===== config.mk =====
export PLATFORM = ihp-sg13g2
export DESIGN_NAME = issue_decode_flat
export DESIGN_NICKNAME = d
export VERILOG_FILES = /design/src/rtl/issue_decode_if.sv /design/src/rtl/issue_decode.sv /design/src/flat_wrapper.sv
export SDC_FILE = /design/constraint.sdc
export NUM_CORES = 1
export LEC_CHECK = 0
export ABC_CLOCK_PERIOD_IN_PS = 2000
export BUFFER_PORTS_ARGS = -buffer_cell sg13g2_buf_2
export CAP_MARGIN = 20
export CORE_MARGIN = 20
export CORE_UTILIZATION = 54
export CTS_BUF_LIST = sg13g2_buf_8 sg13g2_buf_16
export DETAILED_ROUTE_END_ITERATION = 7
export PLACE_DENSITY = 0.82
export SYNTH_ARGS = -nofsm -noshare
export SYNTH_HDL_FRONTEND = slang
export SYNTH_SLANG_ARGS = --single-unit

===== constraint.sdc =====
create_clock -name clk -period 2 [get_ports clk]
set_input_delay 0.4 -clock clk [delete_from_list [all_inputs] [get_ports clk]]
set_output_delay 0.4 -clock clk [all_outputs]
set_load 0.01 [all_outputs]

===== src/rtl/issue_decode_if.sv =====
// Issue decode bundle: fetched instruction pair with handshake and flush in,
// per-pipe decoded fields, issue PC and halt status out.
//   master : fetch/execute side (drives instr0/instr1, pc_in, in_valid, branchTaken)
//   slave  : decoder side (drives in_ready, pipe opcodes/addresses/immediates, PCout, halted)
// Instruction words are numbered bit 0 = MSB.
interface issue_decode_if;
    logic [0:31] instr0;
    logic [0:31] instr1;
    logic [31:0] pc_in;
    logic        in_valid;
    logic        in_ready;
    logic        branchTaken;
    logic [6:0]  op_even;
    logic [6:0]  op_odd;
    logic [6:0]  RAaddr_even;
    logic [6:0]  RBaddr_even;
    logic [6:0]  RCaddr_even;
    logic [6:0]  RTaddr_even;
    logic [6:0]  RAaddr_odd;
    logic [6:0]  RBaddr_odd;
    logic [6:0]  RCaddr_odd;
    logic [6:0]  RTaddr_odd;
    logic [17:0] Imm_even;
    logic [17:0] Imm_odd;
    logic [31:0] PCout;
    logic        halted;

    modport master (
        output instr0, instr1, pc_in, in_valid, branchTaken,
        input  in_ready, op_even, op_odd,
        input  RAaddr_even, RBaddr_even, RCaddr_even, RTaddr_even,
        input  RAaddr_odd, RBaddr_odd, RCaddr_odd, RTaddr_odd,
        input  Imm_even, Imm_odd, PCout, halted
    );

    modport slave (
        input  instr0, instr1, pc_in, in_valid, branchTaken,
        output in_ready, op_even, op_odd,
        output RAaddr_even, RBaddr_even, RCaddr_even, RTaddr_even,
        output RAaddr_odd, RBaddr_odd, RCaddr_odd, RTaddr_odd,
        output Imm_even, Imm_odd, PCout, halted
    );
endinterface


===== src/rtl/issue_decode.sv =====
// Dual-issue decoder. Buffers one fetched instruction pair and issues it to
// the even and odd pipes, in one cycle when the pair is independent and
// targets different pipes, otherwise in program order over two cycles.
// Ports:
//   clk   : rising-edge clock
//   reset : synchronous active-high reset
//   bus   : issue_decode_if.slave (pair in, handshake, flush, decoded outputs)
// All decoded outputs are registered (one cycle after the buffer holds a slot).
module issue_decode (
    input  logic           clk,
    input  logic           reset,
    issue_decode_if.slave  bus
);
    localparam logic [6:0] OpEvenNop = 7'd85;
    localparam logic [6:0] OpOddNop  = 7'd84;
    localparam logic [6:0] OpStop    = 7'd83;

    typedef struct packed {
        logic [6:0]  op;
        logic [6:0]  ra;
        logic [6:0]  rb;
        logic [6:0]  rc;
        logic [6:0]  rt;
        logic [17:0] imm;
    } pipe_t;

    function automatic pipe_t nop_out(input logic [6:0] op);
        pipe_t p;
        p     = '0;
        p.op  = op;
        return p;
    endfunction

    function automatic pipe_t decode(input logic [0:31] ins);
        pipe_t p;
        p.op  = ins[0:6];
        p.rt  = ins[7:13];
        p.rc  = ins[7:13];
        p.ra  = ins[14:20];
        p.rb  = ins[21:27];
        p.imm = ins[14:31];
        return p;
    endfunction

    // Opcodes outside both defined ranges behave as a nop of the slot's pipe.
    function automatic logic is_nop_class(input logic [6:0] op);
        return (op == 7'd0) || (op >= 7'd86);
    endfunction

    function automatic logic is_odd(input logic [6:0] op, input logic pos_odd);
        if ((op >= 7'd1 && op <= 7'd62) || op == OpEvenNop) return 1'b0;
        if (op >= 7'd63 && op <= 7'd84)                      return 1'b1;
        return pos_odd;
    endfunction

    logic [0:31] slot0_q, slot0_d, slot1_q, slot1_d;
    logic        v0_q, v0_d, v1_q, v1_d;
    logic [31:0] pc_q, pc_d;
    logic        halted_q, halted_d;
    pipe_t       even_q, even_d, odd_q, odd_d;
    logic [31:0] pc_out_q, pc_out_d;

    logic [6:0] op0, op1;
    logic       odd0, odd1, dual, iss0, iss1, stop_iss, active, accept;

    assign op0  = slot0_q[0:6];
    assign op1  = slot1_q[0:6];
    assign odd0 = is_odd(op0, 1'b0);
    assign odd1 = is_odd(op1, 1'b1);

    // Slot1 may join slot0 only if it reads nothing slot0 writes (RC aliases RT).
    assign dual = v0_q && v1_q && (odd0 != odd1) && (op0 != OpStop)
               && (slot1_q[14:20] != slot0_q[7:13])
               && (slot1_q[21:27] != slot0_q[7:13])
               && (slot1_q[7:13]  != slot0_q[7:13]);
    assign iss0 = v0_q;
    assign iss1 = dual || (!v0_q && v1_q);
    assign stop_iss = (iss0 && op0 == OpStop) || (iss1 && op1 == OpStop);
    assign active   = !halted_q && !bus.branchTaken;

    // Ready when every valid slot leaves this edge; an issuing stop never drains.
    assign bus.in_ready = !halted_q && !reset && !stop_iss && (!v1_q || iss1);
    assign accept       = bus.in_valid && bus.in_ready && !bus.branchTaken;

    always_comb begin
        slot0_d  = slot0_q;
        slot1_d  = slot1_q;
        v0_d     = v0_q;
        v1_d     = v1_q;
        pc_d     = pc_q;
        halted_d = halted_q;
        even_d   = nop_out(OpEvenNop);
        odd_d    = nop_out(OpOddNop);
        pc_out_d = '0;

        if (active) begin
            if (iss0) begin
                v0_d     = 1'b0;
                pc_out_d = pc_q;
                if (!is_nop_class(op0)) begin
                    if (odd0) odd_d  = decode(slot0_q);
                    else      even_d = decode(slot0_q);
                end
                if (op0 == OpStop) v1_d = 1'b0;
            end
            if (iss1) begin
                v1_d = 1'b0;
                if (!iss0) pc_out_d = pc_q + 32'd4;
                if (!is_nop_class(op1)) begin
                    if (odd1) odd_d  = decode(slot1_q);
                    else      even_d = decode(slot1_q);
                end
            end
            if (stop_iss) halted_d = 1'b1;
        end else begin
            v0_d = 1'b0;
            v1_d = 1'b0;
        end

        if (accept) begin
            slot0_d = bus.instr0;
            slot1_d = bus.instr1;
            v0_d    = 1'b1;
            v1_d    = 1'b1;
            pc_d    = bus.pc_in;
        end
    end

    always_ff @(posedge clk) begin
        if (reset) begin
            slot0_q  <= '0;
            slot1_q  <= '0;
            v0_q     <= 1'b0;
            v1_q     <= 1'b0;
            pc_q     <= '0;
            halted_q <= 1'b0;
            even_q   <= nop_out(OpEvenNop);
            odd_q    <= nop_out(OpOddNop);
            pc_out_q <= '0;
        end else begin
            slot0_q  <= slot0_d;
            slot1_q  <= slot1_d;
            v0_q     <= v0_d;
            v1_q     <= v1_d;
            pc_q     <= pc_d;
            halted_q <= halted_d;
            even_q   <= even_d;
            odd_q    <= odd_d;
            pc_out_q <= pc_out_d;
        end
    end

    assign bus.op_even     = even_q.op;
    assign bus.RAaddr_even = even_q.ra;
    assign bus.RBaddr_even = even_q.rb;
    assign bus.RCaddr_even = even_q.rc;
    assign bus.RTaddr_even = even_q.rt;
    assign bus.Imm_even    = even_q.imm;
    assign bus.op_odd      = odd_q.op;
    assign bus.RAaddr_odd  = odd_q.ra;
    assign bus.RBaddr_odd  = odd_q.rb;
    assign bus.RCaddr_odd  = odd_q.rc;
    assign bus.RTaddr_odd  = odd_q.rt;
    assign bus.Imm_odd     = odd_q.imm;
    assign bus.PCout       = pc_out_q;
    assign bus.halted      = halted_q;
endmodule


===== src/flat_wrapper.sv =====
// flat-port wrapper written by rule: the top's interface ports become plain ports
module issue_decode_flat 
  (clk, reset, bus_instr0, bus_instr1, bus_pc_in, bus_in_valid, bus_branchTaken, bus_in_ready, bus_op_even, bus_op_odd, bus_RAaddr_even, bus_RBaddr_even, bus_RCaddr_even, bus_RTaddr_even, bus_RAaddr_odd, bus_RBaddr_odd, bus_RCaddr_odd, bus_RTaddr_odd, bus_Imm_even, bus_Imm_odd, bus_PCout, bus_halted);
  issue_decode_if bus_i ();
  input  logic clk;
  input  logic reset;
  input wire logic [$bits(bus_i.instr0)-1:0] bus_instr0;
  input wire logic [$bits(bus_i.instr1)-1:0] bus_instr1;
  input wire logic [$bits(bus_i.pc_in)-1:0] bus_pc_in;
  input wire logic [$bits(bus_i.in_valid)-1:0] bus_in_valid;
  input wire logic [$bits(bus_i.branchTaken)-1:0] bus_branchTaken;
  output wire logic [$bits(bus_i.in_ready)-1:0] bus_in_ready;
  output wire logic [$bits(bus_i.op_even)-1:0] bus_op_even;
  output wire logic [$bits(bus_i.op_odd)-1:0] bus_op_odd;
  output wire logic [$bits(bus_i.RAaddr_even)-1:0] bus_RAaddr_even;
  output wire logic [$bits(bus_i.RBaddr_even)-1:0] bus_RBaddr_even;
  output wire logic [$bits(bus_i.RCaddr_even)-1:0] bus_RCaddr_even;
  output wire logic [$bits(bus_i.RTaddr_even)-1:0] bus_RTaddr_even;
  output wire logic [$bits(bus_i.RAaddr_odd)-1:0] bus_RAaddr_odd;
  output wire logic [$bits(bus_i.RBaddr_odd)-1:0] bus_RBaddr_odd;
  output wire logic [$bits(bus_i.RCaddr_odd)-1:0] bus_RCaddr_odd;
  output wire logic [$bits(bus_i.RTaddr_odd)-1:0] bus_RTaddr_odd;
  output wire logic [$bits(bus_i.Imm_even)-1:0] bus_Imm_even;
  output wire logic [$bits(bus_i.Imm_odd)-1:0] bus_Imm_odd;
  output wire logic [$bits(bus_i.PCout)-1:0] bus_PCout;
  output wire logic [$bits(bus_i.halted)-1:0] bus_halted;
  assign bus_i.instr0 = bus_instr0;
  assign bus_i.instr1 = bus_instr1;
  assign bus_i.pc_in = bus_pc_in;
  assign bus_i.in_valid = bus_in_valid;
  assign bus_i.branchTaken = bus_branchTaken;
  assign bus_in_ready = bus_i.in_ready;
  assign bus_op_even = bus_i.op_even;
  assign bus_op_odd = bus_i.op_odd;
  assign bus_RAaddr_even = bus_i.RAaddr_even;
  assign bus_RBaddr_even = bus_i.RBaddr_even;
  assign bus_RCaddr_even = bus_i.RCaddr_even;
  assign bus_RTaddr_even = bus_i.RTaddr_even;
  assign bus_RAaddr_odd = bus_i.RAaddr_odd;
  assign bus_RBaddr_odd = bus_i.RBaddr_odd;
  assign bus_RCaddr_odd = bus_i.RCaddr_odd;
  assign bus_RTaddr_odd = bus_i.RTaddr_odd;
  assign bus_Imm_even = bus_i.Imm_even;
  assign bus_Imm_odd = bus_i.Imm_odd;
  assign bus_PCout = bus_i.PCout;
  assign bus_halted = bus_i.halted;
  issue_decode u_core (.clk(clk), .reset(reset), .bus(bus_i));
endmodule

===== ihp-sg13g2_excerpts/config.mk =====
# Some lines of ihp-sg13g2/config.mk
# The design's config.mk overrides what is set with ?=.
export DONT_USE_CELLS += \
sg13g2_lgcp_1 \
sg13g2_sighold \
sg13g2_slgcp_1 \
sg13g2_dfrbp_2
export CORE_MARGIN ?= 17.5
export PLACE_DENSITY ?= 0.65
export MIN_ROUTING_LAYER    ?= Metal2
export MAX_ROUTING_LAYER    ?= Metal5

===== ihp-sg13g2_excerpts/tech.lef =====
# Some lines of ihp-sg13g2/lef/sg13g2_tech.lef
LAYER Metal2
  TYPE ROUTING ;
  DIRECTION VERTICAL ;
  PITCH 0.48 ;
  WIDTH 0.20 ;
END Metal2
LAYER Metal3
  TYPE ROUTING ;
  DIRECTION HORIZONTAL ;
  PITCH 0.42 ;
  WIDTH 0.20 ;
END Metal3
LAYER Metal4
  TYPE ROUTING ;
  DIRECTION VERTICAL ;
  PITCH 0.48 ;
  WIDTH 0.20 ;
END Metal4
LAYER Metal5
  TYPE ROUTING ;
  DIRECTION HORIZONTAL ;
  PITCH 0.42 ;
  WIDTH 0.20 ;
END Metal5
# Some lines of ihp-sg13g2/lef/sg13g2_stdcell.lef
SITE CoreSite
  CLASS CORE ;
  SIZE 0.48 BY 3.78 ;
END CoreSite

===== ihp-sg13g2_excerpts/setRC.tcl =====
# Some lines of ihp-sg13g2/setRC.tcl
# kohm/um and pF/um, for estimates until the routed wires are extracted.
set_layer_rc -layer Metal2 -resistance 2.53519E-03 -capacitance 1.69121E-04
set_layer_rc -layer Metal3 -resistance 1.54329E-03 -capacitance 1.82832E-04
set_layer_rc -layer Metal4 -resistance 6.31424E-04 -capacitance 1.66454E-04
set_layer_rc -layer Metal5 -resistance 6.84051E-04 -capacitance 8.57431E-05
set_wire_rc -signal -resistance 2.07259E-03 -capacitance 1.73072E-04
set_wire_rc -clock -resistance 2.48603E-03 -capacitance 1.44812E-04

===== ihp-sg13g2_excerpts/cells.lib =====
/* An excerpt, not the whole library; the values are those that the flow read. Cells: for some kinds
   of gate, the type with the most instances after synthesis. It also covers part of the worst setup
   path after synthesis. Delay tables are given for some arcs of that path. The other tables are
   samples, cut to their first index points. Everything else is left out. */
/* ihp-sg13g2/lib/sg13g2_stdcell_typ_1p20V_25C.lib */
library (sg13g2_stdcell_typ_1p20V_25C) {
  delay_model : table_lookup;
  capacitive_load_unit (1,pf);
  leakage_power_unit : "1pW";
  time_unit : "1ns";
  voltage_unit : "1V";
  nom_temperature : 25;
  nom_voltage : 1.2;
  operating_conditions (sg13g2_stdcell_typ_1p20V_25C) {
    process : 1;
    temperature : 25;
    voltage : 1.2;
  }
  lu_table_template (TIMING_DELAY_7x7ds1) {
    variable_1 : input_net_transition;
    variable_2 : total_output_net_capacitance;
  }
  power_lut_template (passive_POWER_7x1ds1) {
    variable_1 : input_transition_time;
  }
  cell (sg13g2_a21oi_1) {
    area : 9.072;
    cell_leakage_power : 114.477;
    pin (Y) {
      direction : "output";
      function : "!((A1*A2)+B1)";
    }
    pin (A1) {
      direction : "input";
      capacitance : 0.00301392;
    }
    pin (A2) {
      direction : "input";
      capacitance : 0.00304949;
    }
    pin (B1) {
      direction : "input";
      capacitance : 0.00287829;
    }
  }
  cell (sg13g2_and3_1) {
    area : 12.7008;
    pin (X) {
      direction : "output";
      function : "(A*B*C)";
      timing () {
        related_pin : "A";
        timing_sense : positive_unate;
        timing_type : combinational;
        cell_fall (TIMING_DELAY_7x7ds1) {
          index_1 ("0.0186, 0.0966, 0.174, 0.3294, 0.6408, 1.263, 2.5074");
          index_2 ("0.001, 0.0234, 0.039, 0.0648, 0.108, 0.18, 0.3");
          values ( \
            "0.0603311, 0.11736, 0.152359, 0.209954, 0.305861, 0.465554, 0.731839", \
            "0.0950463, 0.153547, 0.18865, 0.246168, 0.342223, 0.501956, 0.768754", \
            "0.117302, 0.177467, 0.212699, 0.270265, 0.366204, 0.526106, 0.792165", \
            "0.148083, 0.212674, 0.248002, 0.305694, 0.401699, 0.561547, 0.82798", \
            "0.188985, 0.262033, 0.298036, 0.355207, 0.450967, 0.610199, 0.876677", \
            "0.238122, 0.325056, 0.362373, 0.420243, 0.516256, 0.675306, 0.940994", \
            "0.29496, 0.403625, 0.446033, 0.507632, 0.604822, 0.764567, 1.03049" \
          );
        }
      }
    }
    pin (A) {
      direction : "input";
      capacitance : 0.00253572;
    }
    pin (B) {
      direction : "input";
      capacitance : 0.00251441;
    }
    pin (C) {
      direction : "input";
      capacitance : 0.00252248;
    }
  }
  cell (sg13g2_buf_1) {
    area : 7.2576;
    cell_leakage_power : 110.317;
    pin (X) {
      direction : "output";
      function : "A";
    }
    pin (A) {
      direction : "input";
      capacitance : 0.00226339;
    }
  }
  cell (sg13g2_dfrbpq_1) {
    area : 48.9888;
    cell_leakage_power : 510.516;
    pin (Q) {
      direction : "output";
      function : "IQ";
    }
    pin (CLK) {
      direction : "input";
      capacitance : 0.00276968;
      internal_power () {
        rise_power (passive_POWER_7x1ds1) {
          index_1 ("0.0186, 0.0966");
          values ( \
            "0.0110468, 0.0106605" \
          );
        }
      }
    }
    pin (D) {
      direction : "input";
      capacitance : 0.00141962;
    }
    pin (RESET_B) {
      direction : "input";
      capacitance : 0.00508666;
    }
    ff (IQ,IQN) {
      clear : "RESET_B'";
      clocked_on : "CLK";
      next_state : "D";
    }
  }
  cell (sg13g2_nand2_1) {
    area : 7.2576;
    cell_leakage_power : 81.2456;
    pin (Y) {
      direction : "output";
      function : "!(A*B)";
    }
    pin (A) {
      direction : "input";
      capacitance : 0.00288593;
    }
    pin (B) {
      direction : "input";
      capacitance : 0.00297812;
    }
  }
  cell (sg13g2_nor2_1) {
    area : 7.2576;
    cell_leakage_power : 82.9235;
    pin (Y) {
      direction : "output";
      function : "!(A+B)";
    }
    pin (A) {
      direction : "input";
      capacitance : 0.00304068;
    }
    pin (B) {
      direction : "input";
      capacitance : 0.00291906;
    }
  }
  cell (sg13g2_or4_1) {
    area : 14.5152;
    pin (X) {
      direction : "output";
      function : "(A+B+C+D)";
      timing () {
        related_pin : "B";
        timing_sense : positive_unate;
        timing_type : combinational;
        cell_fall (TIMING_DELAY_7x7ds1) {
          index_1 ("0.0186, 0.0966, 0.174, 0.3294, 0.6408, 1.263, 2.5074");
          index_2 ("0.001, 0.0234, 0.039, 0.0648, 0.108, 0.18, 0.3");
          values ( \
            "0.181325, 0.268258, 0.309495, 0.371542, 0.469797, 0.630878, 0.897487", \
            "0.207851, 0.294941, 0.336359, 0.39829, 0.496781, 0.65741, 0.924235", \
            "0.227657, 0.315357, 0.35701, 0.419156, 0.517663, 0.678368, 0.945088", \
            "0.258387, 0.349032, 0.391333, 0.45422, 0.553224, 0.714335, 0.981001", \
            "0.302247, 0.398725, 0.442148, 0.507058, 0.606433, 0.768389, 1.03559", \
            "0.357029, 0.466293, 0.512459, 0.57855, 0.680087, 0.842298, 1.10993", \
            "0.432133, 0.563084, 0.615348, 0.686853, 0.790873, 0.955316, 1.22272" \
          );
        }
      }
    }
    pin (A) {
      direction : "input";
      capacitance : 0.00258785;
    }
    pin (B) {
      direction : "input";
      capacitance : 0.00249715;
    }
    pin (C) {
      direction : "input";
      capacitance : 0.00246439;
    }
    pin (D) {
      direction : "input";
      capacitance : 0.00238229;
    }
  }
}

* Yosys cells after proc, flatten, opt, wreduce, memory -nomap -nowiden
Cells that the tools add are included.
Storage, ports and cells: logic and storage cells 114, input bits 100, register bits after elaboration 237
Operators by class: add/sub/neg operators 1, reductions and logical operators 37, bitwise gates (word level) 1, multiplexer cells 35, magnitude comparators 10, equal/unequal tests 11
Operators by type and width (count):
- 53-bit two-way mux | 12
- 32-bit two-way mux | 3
- 32-bit by 3-bit adder with 32-bit output, second input constant | 1
- 7-bit == test, second input constant | 4
- 7-bit inequality test | 3
- 1-bit two-way mux | 20
- 1-bit logical AND | 19
- 7-bit by 1-bit greater-or-equal comparator with 1-bit output, second input constant | 2
- 7-bit by 6-bit greater-or-equal comparator with 1-bit output, second input constant | 2
- 7-bit greater-or-equal comparator, second input constant | 2
- 7-bit by 6-bit <= comparator with 1-bit output, second input constant | 2
- 7-bit <= comparator, second input constant | 2
- 7-bit logical NOT | 2
- 1-bit logical OR | 7
- 7-bit inequality test, second input constant | 1
- 1-bit logical NOT | 6
- 4-bit by 2-bit inequality test with 1-bit output, second input constant | 1
- 4-bit by 3-bit inequality test with 1-bit output, second input constant | 1
- 2-bit AND reduction | 2
- 2-bit OR reduction | 1
- 1-bit inequality test | 1
- 1-bit NOT | 1

* Logic depth before layout (Yosys ltp)
word-level depth 23, gate-level depth with buffers 12, depth with buffers taken out 8

* Worst setup path before layout
OpenSTA, ideal clock, no wires.
path type register to output, from register u_core.slot0_q[5] (netlist name), to output port bus_in_ready, required time 1600 ps, arrival 1250 ps, cell stages (with the launch flop) 10, path slack 350 ps, buffers on the path 2, cells stage by stage dfrbpq_1 -> buf_2 -> nand2_1 -> or4_1 -> a21oi_2 -> xor2_1 -> and3_1 -> buf_1 -> a21o_1 -> nor4_1
Between the ends: longest elaborated chain between the ends 18
Ends and longest elaborated chain:
- start: declaration | RTL line issue_decode.sv:56 | logic [0:31] slot0_q, slot0_d, slot1_q, slot1_d;
- start signal: assignment | RTL line issue_decode.sv:141 | slot0_q <= slot0_d;
- 7-bit by 6-bit greater-or-equal comparator with 1-bit output / 7-bit <= comparator (equally long branches) | RTL line issue_decode.sv:52 | if (op >= 7'd63 && op <= 7'd84) return 1'b1;
- 1-bit logical AND | RTL line issue_decode.sv:52
- 1-bit two-way mux (2 in a row) | RTL line issue_decode.sv:52
- 1-bit two-way mux | RTL line issue_decode.sv:53 | return pos_odd;
- 1-bit two-way mux | RTL line issue_decode.sv:52
- 1-bit inequality test | RTL line issue_decode.sv:72 | assign dual = v0_q && v1_q && (odd0 != odd1) && (op0 != OpStop)
- 1-bit logical AND (2 in a row) | RTL line issue_decode.sv:72
- 1-bit logical AND | RTL line issue_decode.sv:73 | && (slot1_q[14:20] != slot0_q[7:13])
- 1-bit logical AND | RTL line issue_decode.sv:74 | && (slot1_q[21:27] != slot0_q[7:13])
- 1-bit logical AND | RTL line issue_decode.sv:75 | && (slot1_q[7:13] != slot0_q[7:13]);
- 1-bit logical OR | RTL line issue_decode.sv:77 | assign iss1 = dual || (!v0_q && v1_q);
- 1-bit logical AND | RTL line issue_decode.sv:78 | assign stop_iss = (iss0 && op0 == OpStop) || (iss1 && op1 == OpStop);
- 1-bit logical OR | RTL line issue_decode.sv:78
- 1-bit logical NOT | RTL line issue_decode.sv:82 | assign bus.in_ready = !halted_q && !reset && !stop_iss && (!v1_q || iss1);
- 1-bit logical AND | RTL line issue_decode.sv:82
- 1-bit logical AND * | RTL line issue_decode.sv:82
- end: declaration | RTL line flat_wrapper.sv:12 | output wire logic [$bits(bus_i.in_ready)-1:0] bus_in_ready;
Every way passes the cells marked *; elsewhere a longest branch is shown, timed or not. The select of a mux whose other input is x is not followed.

* Worst setup path in the final report
from register u_core.slot1_q[5] (netlist name), to output port bus_in_ready
Between the ends: longest elaborated chain between the ends 18
Ends and longest elaborated chain:
- start: declaration | RTL line issue_decode.sv:56
- start signal: assignment | RTL line issue_decode.sv:142 | slot1_q <= slot1_d;
- 7-bit by 6-bit greater-or-equal comparator with 1-bit output / 7-bit <= comparator (equally long branches) | RTL line issue_decode.sv:52
- 1-bit logical AND | RTL line issue_decode.sv:52
- 1-bit two-way mux (2 in a row) | RTL line issue_decode.sv:52
- 1-bit two-way mux | RTL line issue_decode.sv:53
- 1-bit two-way mux | RTL line issue_decode.sv:52
- 1-bit inequality test | RTL line issue_decode.sv:72
- 1-bit logical AND (2 in a row) | RTL line issue_decode.sv:72
- 1-bit logical AND | RTL line issue_decode.sv:73
- 1-bit logical AND | RTL line issue_decode.sv:74
- 1-bit logical AND | RTL line issue_decode.sv:75
- 1-bit logical OR | RTL line issue_decode.sv:77
- 1-bit logical AND | RTL line issue_decode.sv:78
- 1-bit logical OR | RTL line issue_decode.sv:78
- 1-bit logical NOT | RTL line issue_decode.sv:82
- 1-bit logical AND | RTL line issue_decode.sv:82
- 1-bit logical AND * | RTL line issue_decode.sv:82
Marked as above.

* The excerpt's cells in the synthesized netlist
Instances and area:
- nand2_1 | count 206, area of all instances 1495.1 µm²
- dfrbpq_1 | count 195, area of all instances 9552.8 µm²
- a21oi_1 | count 101, area of all instances 916.3 µm²
- nor2_1 | count 100, area of all instances 725.8 µm²
- buf_1 | count 85, area of all instances 616.9 µm²
- or4_1 | count 4, area of all instances 58.1 µm²
- and3_1 | count 4, area of all instances 50.8 µm²
- other types (29) | count 266, area of all instances 2933.3 µm²
- all cells | count 961, area of all instances 16349.0 µm²

* Worst setup path after synthesis, arc by arc
OpenSTA, ideal clock, no wires.
Start of the path: path type register to output, clock arrival at the launching flip-flop 0.0000 ns
Arc by arc:
- dfrbpq_1 | arc CLK->Q, edge in and out rise->rise, input transition 0.0000 ns, load 0.0027 pF, cell delay 0.1522 ns, arrival at the output 0.1522 ns
- buf_2 | arc A->X, edge in and out rise->rise, input transition 0.0235 ns, load 0.0240 pF, cell delay 0.0937 ns, arrival at the output 0.2459 ns
- nand2_1 | arc B->Y, edge in and out rise->fall, input transition 0.0599 ns, load 0.0083 pF, cell delay 0.0806 ns, arrival at the output 0.3266 ns
- or4_1 | arc B->X, edge in and out fall->fall, input transition 0.0642 ns, load 0.0059 pF, cell delay 0.2157 ns, arrival at the output 0.5423 ns
- a21oi_2 | arc A1->Y, edge in and out fall->rise, input transition 0.0513 ns, load 0.0166 pF, cell delay 0.1003 ns, arrival at the output 0.6426 ns
- xor2_1 | arc A->X, edge in and out rise->fall, input transition 0.0964 ns, load 0.0056 pF, cell delay 0.0943 ns, arrival at the output 0.7370 ns
- and3_1 | arc A->X, edge in and out fall->fall, input transition 0.0651 ns, load 0.0022 pF, cell delay 0.0842 ns, arrival at the output 0.8212 ns
- buf_1 | arc A->X, edge in and out fall->fall, input transition 0.0221 ns, load 0.0181 pF, cell delay 0.0964 ns, arrival at the output 0.9176 ns
- a21o_1 | arc A2->X, edge in and out fall->fall, input transition 0.0644 ns, load 0.0030 pF, cell delay 0.1246 ns, arrival at the output 1.0422 ns
- nor4_1 | arc C->Y, edge in and out fall->rise, input transition 0.0279 ns, load 0.0100 pF, cell delay 0.2078 ns, arrival at the output 1.2500 ns
End of the path: arrival 1.2500 ns, required time 1.6000 ns, path slack 0.3500 ns

==> results.txt <==
CP Capture Type: primary output
H-tree Lvls: 5
Router iterations before antenna repair: 4
Clock Path Buffers: 3
Initial antenna violation count: 0
Seq cells post-synth: 195
Dpl hpwl: 29.1 mm
Num rows: 45
Die X: 214 µm
Iter 0 DRT Violations: 478
CP max FO: 5
Most common cell after layout, fill and taps aside: buf_2
Synth cell types: 36
Detailed-route DRC error count: 0
Final hold slack: 0.196 ns
Max Clk Rate: 501 MHz
TritonCTS clock tree: built
Max-fanout violation count: 1
TritonCTS Buffers: 49
Clock Skew: 0.00553 ns
Worst Tran Pin Value: 0.399 ns
Vias in the first global route: 7883
Routed wl Metal4: 1.20 mm
Full die area: 0.0458 mm²
Reg clk slew, reported paths: 0.03 ns
Vias: 7841
RePlAce Congestion: 0.548
WS Path Type: flip-flop to primary output
WL Metal3: 15.9 mm
Sw Ratio: 0.154
PortBufs: 239
Tap cells: 0
Tmin final: 2.00 ns
RSZ-0062 raised after global routing: true
Die Span Y: 214 µm
# diodes: 0
Pint: 0.00788 W
Arrival time at the worst endpoint: 1.60 ns
Worst Setup Start Kind: flip-flop
Number of hold violations in the final report: 0
Placed insts: 1366
Core Area: 0.0296 mm²
Fraction of layout cells with a size suffix above 1: 0.243
Metal2 wire length: 19.9 mm
Status: finished, violations left
WL final: 37.0 mm
Warnings from Yosys: 1
DR vias/cell: 5.45
Slew Limit Fails: 0
Synth Area per Inst: 17.0 µm²
CTS Hold Bufs: 0
Max VDD drop: 9.70 mV
Fin cells: 1439
Clock Power Share: 0.380
First-pass GRT wire length: 55.6 mm
Final nets: 1538
Most frequent cells in the layout: buf_2, nand2_1, tiehi
Hold Crit Class: input pin to flip-flop
Setup violations, final: 0
Net Sw Power: 0.00143 W
Latest clock arrival within the worst-skew pair: 0.37 ns
GRT Util Overall: 0.107
Leak: 642 nW
Seq/Total Area, Yosys: 0.584
Pre-CTS setup slack: 0.0710 ns
CP required: 1.60 ns
Comb power frac: 0.040
Remaining antenna violation count after routing: 0
Reg2Reg Setup Slack: 0.12 ns
Max-slew headroom: 0.841
Ports: 240
Failing checks: max-fanout violations
Area growth from synthesis to layout: 31.4%
Grt total ovfl: 0
Largest net degree at the start of global routing: 17
Cell Pwr Density: 433 mW/mm²
Mapped Cells: 961
Root Buffer: buf_8
Clock sink count: 195
Part of the cycle the worst path needs: 0.998
Starting Density: 0.553
WL/cell: 25.7 µm
Final Worst Setup Slack: 0.00412 ns
Reg power frac: 0.580
Max Cap Viol: 0
Netlist Area Pre-Place: 0.0164 mm²
[path summary, 6_finish.rpt]
check	end	depth (start not counted)	startpoint
max reg2reg	u_core.pc_q[19]	11	u_core.slot1_q[5]
min	u_core.slot1_q[1]	3	bus_instr1[30]
min reg2reg	u_core.bus.PCout[1]	1	u_core.pc_q[1]
max	bus_in_ready	8	u_core.slot1_q[5]
[timing repair]
item	4_1_cts	5_1_grt
resized for setup	31	14
cloned	0	0
endpoints found under the setup margin	1	83
pin swaps	11	11
setup buffers	18	4
[Yosys cell counts (all sizes together)]
cell | n | area share
nand2 | 206 | 0.091
dfrbpq | 195 | 0.58
buf | 121 | 0.062
a21oi | 102 | 0.057
nor2 | 101 | 0.045
a22oi | 63 | 0.042
xor2 | 33 | 0.029
inv | 20 | 0.0068
nor3 | 16 | 0.0093
o21ai | 14 | 0.0078
xnor2 | 13 | 0.012
nor2b | 10 | 0.0055
nand3 | 8 | 0.0044
nor4 | 8 | 0.0060
nand4 | 7 | 0.0047
nand2b | 6 | 0.0033
and2 | 5 | 0.0028
and4 | 5 | 0.0044
a21o | 4 | 0.0031
a221oi | 4 | 0.0036
and3 | 4 | 0.0031
nand3b | 4 | 0.0031
or4 | 4 | 0.0036
or3 | 3 | 0.0023
mux2 | 2 | 0.0022
or2 | 2 | 0.0011
tiehi | 1 | 0.00044
[critical path, stage by stage, from the launching register on]
cell      delay (ns)
dfrbpq_2        0.21
buf_1           0.13
nor2b_1         0.16
nand4_1         0.19
buf_1           0.12
o21ai_1         0.15
a21o_1          0.13
nor4_2          0.04
buf_2           0.10
[kinds of logic after synthesis]
kind of cell	after synthesis	synth area share
simple gates	389	0.190
flops	195	0.584
compound gates	187	0.113
buf+inv	141	0.0688
xor+xnor	46	0.0408
mux	2	0.00222
other cells	1	0.000444
[power by group through the flow]
stage / logic, W / clock network, W / registers [W]
after detailed placement: 0.000342 / 0 / 0.00544
after floorplan: 0.000218 / 0 / 0.00542
final: 0.000375 / 0.00354 / 0.00541
after CTS: 0.000358 / 0.00357 / 0.00540
after global placement: 0.000334 / 0 / 0.00544
after global routing: 0.000418 / 0.00374 / 0.00541
[state kept, by name, summed over array words and instances (netlist names), 7 cells and up]
name                    count
u_core.bus.op_even          7
u_core.bus.RTaddr_even      7
u_core.slot0_q             32
u_core.bus.op_odd           7
u_core.bus.Imm_even        18
u_core.bus.RTaddr_odd       7
u_core.pc_q                32
u_core.bus.Imm_odd         18
u_core.slot1_q             32
u_core.bus.PCout           32
[metrics by stage]
| step | utilization | instance area (µm²) | setup TNS [ns] | power (W) |
|---|---|---|---|---|
| 6_report | 0.727 | 21500 | 0 | 0.00932 |
| 4_1_cts | 0.724 | 21400 | 0 | 0.00933 |
| 3_3_place_gp | 0.665 | 19700 | 0 | 0.00578 |
| 5_1_grt | 0.727 | 21500 | -0.328 | 0.00956 |
| 2_1_floorplan | - | 17800 | 0 | 0.00564 |
| 3_5_place_dp | 0.665 | 19700 | 0 | 0.00579 |
[routing by layer]
| layer | part of all wire | global-route usage | up-vias |
|---|---|---|---|
| Metal2 | 0.54 | 0.280 | 3551 |
| Metal4 | 0.033 | 0.00146 | 2 |
| Metal5 | 0.00016 | 0 | - |
| Metal3 | 0.43 | 0.159 | 218 |
| Metal1 | - | - | 4070 |
[area by class of cell]
cell class / count / area (µm²)
Sequential cell: 195 / 9590
Clock buffer: 49 / 1500
Inverter: 20 / 111
Timing Repair Buffer: 353 / 3110
Multi-Input combinational cell: 624 / 5750
Fill cell: 1325 / 8060
Tie cell: 195 / 1420
Clock inverter: 3 / 16.3
Power figures use the tool's default switching activity.
